[src/rtl/pipe_stage_reg.sv]
// rtl/pipe_stage_reg.sv - valid/ready pipeline stage register, optional skid entry (PIPE_STAGE_SKID_EN)
// Bubbles present all-zero data/ctrl so a downstream stage sees them as NOPs.
module pipe_stage_reg #(
    parameter int DATA_W = 32,
    parameter int CTRL_W = 16
) (
    input  logic              clock,
    input  logic              reset,
    input  logic              flush,
    input  logic              in_valid,
    output logic              in_ready,
    input  logic [DATA_W-1:0] in_data,
    input  logic [CTRL_W-1:0] in_ctrl,
    output logic              out_valid,
    input  logic              out_ready,
    output logic [DATA_W-1:0] out_data,
    output logic [CTRL_W-1:0] out_ctrl,
    output logic [1:0]        occupancy
);

    logic              main_valid;
    logic [DATA_W-1:0] main_data;
    logic [CTRL_W-1:0] main_ctrl;

`ifdef PIPE_STAGE_SKID_EN
    logic              skid_valid;
    logic [DATA_W-1:0] skid_data;
    logic [CTRL_W-1:0] skid_ctrl;
    logic              accept;
    logic              main_free;

    // in_ready comes straight from the skid flop, so out_ready never reaches it.
    assign in_ready  = ~skid_valid;
    assign accept    = in_valid & in_ready;
    assign main_free = ~main_valid | out_ready;

    always_ff @(posedge clock or posedge reset) begin
        if (reset) begin
            main_valid <= 1'b0;
            main_data  <= '0;
            main_ctrl  <= '0;
            skid_valid <= 1'b0;
            skid_data  <= '0;
            skid_ctrl  <= '0;
        end else if (flush) begin
            main_valid <= 1'b0;
            skid_valid <= 1'b0;
        end else if (main_free) begin
            if (skid_valid) begin
                main_valid <= 1'b1;
                main_data  <= skid_data;
                main_ctrl  <= skid_ctrl;
                skid_valid <= 1'b0;
            end else if (accept) begin
                main_valid <= 1'b1;
                main_data  <= in_data;
                main_ctrl  <= in_ctrl;
            end else begin
                main_valid <= 1'b0;
            end
        end else if (accept) begin
            skid_valid <= 1'b1;
            skid_data  <= in_data;
            skid_ctrl  <= in_ctrl;
        end
    end

    assign occupancy = {1'b0, main_valid} + {1'b0, skid_valid};
`else
    assign in_ready = ~main_valid | out_ready;

    always_ff @(posedge clock or posedge reset) begin
        if (reset) begin
            main_valid <= 1'b0;
            main_data  <= '0;
            main_ctrl  <= '0;
        end else if (flush) begin
            main_valid <= 1'b0;
        end else if (in_ready) begin
            main_valid <= in_valid;
            if (in_valid) begin
                main_data <= in_data;
                main_ctrl <= in_ctrl;
            end
        end
    end

    assign occupancy = {1'b0, main_valid};
`endif

    assign out_valid = main_valid;
    assign out_data  = main_valid ? main_data : '0;
    assign out_ctrl  = main_valid ? main_ctrl : '0;

endmodule

[config.mk]
export PLATFORM = ihp-sg13g2
export DESIGN_NAME = pipe_stage_reg
export DESIGN_NICKNAME = d
export VERILOG_FILES = /design/src/rtl/pipe_stage_reg.sv
export SDC_FILE = /design/constraint.sdc
export NUM_CORES = 1
export LEC_CHECK = 0
export ABC_AREA = 1
export BUFFER_PORTS_ARGS = -buffer_cell sg13g2_buf_2
export CAP_MARGIN = 20
export CELL_PAD_IN_SITES_DETAIL_PLACEMENT = 1
export CELL_PAD_IN_SITES_GLOBAL_PLACEMENT = 1
export CORE_UTILIZATION = 38
export CTS_CLUSTER_SIZE = 5
export DETAILED_ROUTE_END_ITERATION = 8
export PLACE_DENSITY = 0.9
export SYNTH_ARGS = -nofsm -noshare
export SYNTH_HDL_FRONTEND = slang
export SYNTH_SLANG_ARGS = --single-unit
[constraint.sdc]
create_clock -name clock -period 3.4 [get_ports clock]
set_clock_uncertainty 0.05 [all_clocks]
set_input_delay 0 -clock clock [delete_from_list [all_inputs] [get_ports clock]]
set_output_delay 0 -clock clock [all_outputs]
set_load 0.005 [all_outputs]
# Word-level counts from Yosys, hierarchy flattened
# Index checks and enable logic that the tools add are counted.
dict set report word_totals {
  reg_bits 49
  elab_cells 12
  output_inout_bits 52
  inputBits 53
}
dict set report op_classes {
  n_mux 4
  bitwise_logic 3
  n_reduce_logical 2
}
# operator count
set ops {}
lappend ops {{32-bit 2-to-1 mux} 1}
lappend ops {{16-bit 2-to-1 mux} 1}
lappend ops {{3-bit AND reduction} 1}
lappend ops {{1-bit 2-to-1 mux} 2}
lappend ops {{1-bit NOT} 2}
lappend ops {{2-bit nonzero test} 1}
lappend ops {{1-bit OR} 1}

# Logic depth before layout (Yosys ltp)
dict set report depth {
  word_depth 4
  ltp_mapped 8
}

# Worst setup path after synthesis
# No wires, ideal clock.
dict set report synth_timing {
  path_type {flip-flop to flip-flop}
  startpoint {register main_valid, in the netlist out_valid}
  endpoint {register main_ctrl[12]}
  setup_time_ns 0.118
  arrival_time_ns 0.656
  stages_incl_launch_ff 8
  setup_slack_ns 2.575
  path_buffers 3
  required_ns 3.232
  path_cell_list {dfrbpq_1 -> nand2_1 -> buf_2 -> nand2_2 -> buf_4 -> buf_8 -> nand2_1 -> nand2_1}
}
dict set report synth_between {
  elab_chain_cells 3
}
# item line_no
set synth_rtl {}
lappend synth_rtl {{start: declaration} 21} ;# logic main_valid;
lappend synth_rtl {{start signal: assignment} 80} ;# main_valid <= in_valid;
lappend synth_rtl {{1-bit NOT} 70} ;# assign in_ready = ~main_valid | out_ready;
lappend synth_rtl {{1-bit OR} 70}
lappend synth_rtl {{3-bit AND reduction (no source line)} -}
lappend synth_rtl {{end signal: assignment} 83} ;# main_ctrl <= in_ctrl;
lappend synth_rtl {{end: declaration} 23} ;# logic [CTRL_W-1:0] main_ctrl;
# Every way passes these cells.
# A chain may end at the register's enable or synchronous reset.

# Worst setup path in the final report
dict set report layout_timing {
  startpoint {input flush}
  endpoint {register main_data[29]}
}
dict set report layout_between {
  elab_chain_cells 2
}
# item line_no
set layout_rtl {}
lappend layout_rtl {{start: declaration} 9} ;# input logic flush,
lappend layout_rtl {{1-bit NOT (no source line)} -}
lappend layout_rtl {{3-bit AND reduction (no source line)} -}
lappend layout_rtl {{end signal: assignment} 82} ;# main_data <= in_data;
lappend layout_rtl {{end: declaration} 22} ;# logic [DATA_W-1:0] main_data;
# Every way passes these cells.

==> impl_metrics.prom <==
# TYPE chip_impl_metric gauge
chip_impl_metric{name="final_cell_count_no_fill",unit=""} 503
chip_impl_metric{name="design.die.area",unit="sq um"} 20500
chip_impl_metric{name="multi_input_comb_area",unit="sq um"} 1520
chip_impl_info{name="status",value="completed"} 1
chip_impl_metric{name="gpl.final_weighted_congestion",unit=""} 0.521
chip_impl_metric{name="first_global_vias",unit=""} 2747
chip_impl_metric{name="detailedRoute.firstIterationViolations",unit=""} 119
chip_impl_metric{name="syn2layout_area_growth",unit="%"} 44.3
chip_impl_metric{name="final_min_period_over_clock_period",unit=""} 0.454
chip_impl_metric{name="register_bit_total_from_synthesis",unit=""} 49
chip_impl_metric{name="grt_remaining_overflow",unit=""} 0
chip_impl_metric{name="via_count",unit=""} 2580
chip_impl_metric{name="power-per-cell-area",unit="nW/um^2"} 207
chip_impl_metric{name="cts.repair.resized",unit=""} 0
chip_impl_metric{name="initial_utilization",unit=""} 0.390
chip_impl_metric{name="core_region_area",unit="sq um"} 11400
chip_impl_info{name="cp-start-kind",value="input pin"} 1
chip_impl_metric{name="drt-wirelength-per-cell",unit="microns"} 24.7
chip_impl_metric{name="timing.max_cap.violations",unit=""} 0
chip_impl_metric{name="gate_count_after_technology_mapping",unit=""} 320
chip_impl_metric{name="detailedPlacementHpwl",unit="microns"} 8950
chip_impl_metric{name="cts_max_path_buffers",unit=""} 2
chip_impl_metric{name="post-route-min-period",unit="ns"} 1.55
chip_impl_info{name="path_class_of_the_lowest_slack_min_delay_path",value="in -> reg"} 1
chip_impl_metric{name="irDropWorstVdd",unit="mV"} 2.83
chip_impl_metric{name="synth_cell_type_count",unit=""} 12
chip_impl_info{name="end_kind",value="register"} 1
chip_impl_metric{name="worst_ep_required_time",unit="ns"} 3.45
chip_impl_metric{name="post_synthesis_mean_instance_area",unit="sq um"} 13.9
chip_impl_info{name="clk_root_buffer_cell",value="sg13g2_buf_4"} 1
chip_impl_metric{name="clkLatencyLatePin",unit="ns"} 0.23
chip_impl_metric{name="wire_length_of_the_first_global_routing_pass",unit="microns"} 19000
chip_impl_metric{name="final-setup-viol-count",unit=""} 0
chip_impl_metric{name="timing.final.hold_violations",unit=""} 0
chip_impl_metric{name="achievable-frequency",unit="GHz"} 0.647
chip_impl_metric{name="numPlacedInstances",unit=""} 436
chip_impl_metric{name="num_antenna_cells",unit=""} 0
chip_impl_metric{name="worstMarginPinSlew",unit="ns"} 0.230
chip_impl_metric{name="p_leak",unit="nW"} 300
chip_impl_metric{name="critical_path.max_fanout",unit=""} 8
chip_impl_metric{name="num-nets-final",unit=""} 551
chip_impl_metric{name="well_tap_count",unit=""} 0
chip_impl_metric{name="post_route_cells_drive_above_1_share",unit=""} 0.227
chip_impl_metric{name="detail_route.wirelength",unit="microns"} 12400
chip_impl_metric{name="grt_antenna_before_repair",unit=""} 0
chip_impl_metric{name="yosysSeqAreaShare",unit=""} 0.541
chip_impl_metric{name="floorplan.die.width",unit="microns"} 143
chip_impl_metric{name="gr-usage-all-layers",unit=""} 0.0835
chip_impl_metric{name="detail_route.drc_violations",unit=""} 0
chip_impl_metric{name="place_ws",unit="ns"} 2.03
chip_impl_metric{name="number_of_max_fanout_violations_in_the_final_report",unit=""} 0
chip_impl_metric{name="ant_nets",unit=""} 0
chip_impl_metric{name="synth_fp_nets",unit=""} 373
chip_impl_metric{name="smallest_setup_slack_after_layout",unit="ns"} 1.85
chip_impl_metric{name="fillers",unit=""} 826
chip_impl_metric{name="portBuffers",unit=""} 103
chip_impl_metric{name="post-cts-setup-buffers",unit=""} 0
chip_impl_info{name="crit_type",value="in -> reg"} 1
chip_impl_metric{name="drt-vias-per-instance",unit=""} 5.13
chip_impl_metric{name="worst_slew_margin_rel",unit=""} 0.908
chip_impl_metric{name="synthesis.area",unit="sq um"} 4440
chip_impl_metric{name="floorplan.die.height",unit="microns"} 143
chip_impl_metric{name="totalNegativeSetupSlack",unit="ns"} 0
chip_impl_info{name="clock_tree_from_tritoncts",value="done"} 1
chip_impl_metric{name="timing_max_transition_violations_final",unit=""} 0
chip_impl_metric{name="placement_rows",unit=""} 28
chip_impl_metric{name="synth_warnings",unit=""} 1
chip_impl_metric{name="cts_htree_levels",unit=""} 3
chip_impl_metric{name="seqCellArea",unit="sq um"} 2400
chip_impl_metric{name="grt_max_degree",unit=""} 9
chip_impl_metric{name="clock-sinks",unit=""} 49
chip_impl_metric{name="top_level_ports",unit=""} 105
chip_impl_metric{name="total_power",unit="mW"} 1.33
chip_impl_metric{name="crit_arrival",unit="ns"} 1.60
chip_impl_metric{name="clk_transition_reported_paths",unit="ns"} 0.05
chip_impl_metric{name="firstDrtPassIters",unit=""} 5
chip_impl_info{name="rsz0062_at_grt",value="no"} 1
chip_impl_metric{name="postLayoutCoreUtil",unit=""} 0.563
chip_impl_metric{name="cts_made_buffers",unit=""} 9
chip_impl_metric{name="regToRegSetupSlack",unit="ns"} 1.97
## final timing paths
path	start	end	depth (start not counted)
worst max-delay path	flush	main_data[29]	10
worst min-delay path	in_valid	main_data[4]	6
worst max register to register	out_valid	out_valid	5
worst min register to register	main_ctrl[7]	main_ctrl[7]	2
max in group asynchronous	reset	main_data[24]	6
min in group asynchronous	reset	main_data[2]	3
## final cells by class
| cell class | instances | area share |
|---|---|---|
| inverters | 51 | 0.0434 |
| clock inverters | 7 | 0.00595 |
| clock buffers | 9 | 0.0204 |
| flip-flops and latches | 49 | 0.375 |
| multi-input cells | 196 | 0.237 |
| repair buffers | 190 | 0.317 |
| tie cells | 1 | 0.00113 |
## synthesized netlist by cell type
cell | n | area, sq um
sg13g2_a21oi_1 | 1 | 9.07
sg13g2_buf_1 | 14 | 102
sg13g2_buf_2 | 5 | 45.4
sg13g2_buf_4 | 1 | 14.5
sg13g2_buf_8 | 3 | 70.8
sg13g2_dfrbpq_1 | 49 | 2400
sg13g2_inv_1 | 51 | 278
sg13g2_nand2_1 | 145 | 1050
sg13g2_nand2_2 | 1 | 10.9
sg13g2_nand3_1 | 48 | 435
sg13g2_nor2_2 | 1 | 10.9
sg13g2_tielo | 1 | 7.26
## what timing repair did
item	4_1_cts	5_1_grt
endpoints found under the setup margin	0	0
hold buffers	51	0
hold endpoints to repair	51	0
## metal layers
layer | part of all wire | wire (microns) | track usage | up-vias
Metal1 | - | - | - | 1348
Metal2 | 0.57 | 7110 | 0.239 | 1163
Metal3 | 0.38 | 4730 | 0.111 | 69
Metal4 | 0.045 | 561 | 0 | 0
Metal5 | 0 | 0 | 0 | -
## worst max-delay path, cell delays in order
cell and delay [ns]:
sg13g2_dlygate4sd3_1 0.36, sg13g2_buf_2 0.08, sg13g2_nor2_2 0.08, sg13g2_buf_1 0.17
sg13g2_buf_1 0.16, sg13g2_buf_1 0.16, sg13g2_buf_1 0.20, sg13g2_buf_1 0.19
sg13g2_nand3_1 0.12, sg13g2_nand2_1 0.07
## cells by family (layout without fill, tap and decap cells)
logic type	Yosys count	count (layout)	synth area share
AOI/OAI and AO/OA	1	1	0.00204
buffers and inverters	74	257	0.115
other	1	1	0.00164
DFF	49	49	0.541
and+or+nand+nor	195	195	0.340
## flip-flops by register name, summed over array words and instances, names as in the netlist
register / count
main_data: 32
main_ctrl: 16
out_valid: 1
## placed cells by master (no fill, tap or decap)
cell type,count
sg13g2_nand2_2,1
sg13g2_buf_2,103
sg13g2_dlygate4sd3_1,51
sg13g2_nand2_1,145
sg13g2_buf_1,36
sg13g2_inv_1,58
sg13g2_tielo,1
sg13g2_nand3_1,48
sg13g2_a21oi_1,1
sg13g2_dfrbpq_1,49
sg13g2_nor2_2,1
sg13g2_buf_4,9
## power by group
group	switching (mW)	total (mW)	internal [mW]
combinational	0.0907	0.192	0.101
sequential	0.0284	0.901	0.873
clock	0.128	0.232	0.104
## stage by stage
stage               area [sq um]  hold slack (ns)
CTS                         6400           0.0944
floorplan                   4440          0.00272
global route                6400            0.110
detailed placement          5400           0.0940
finish                      6400            0.110
global placement            5400           0.0971
(Power assumes the default switching activity.)
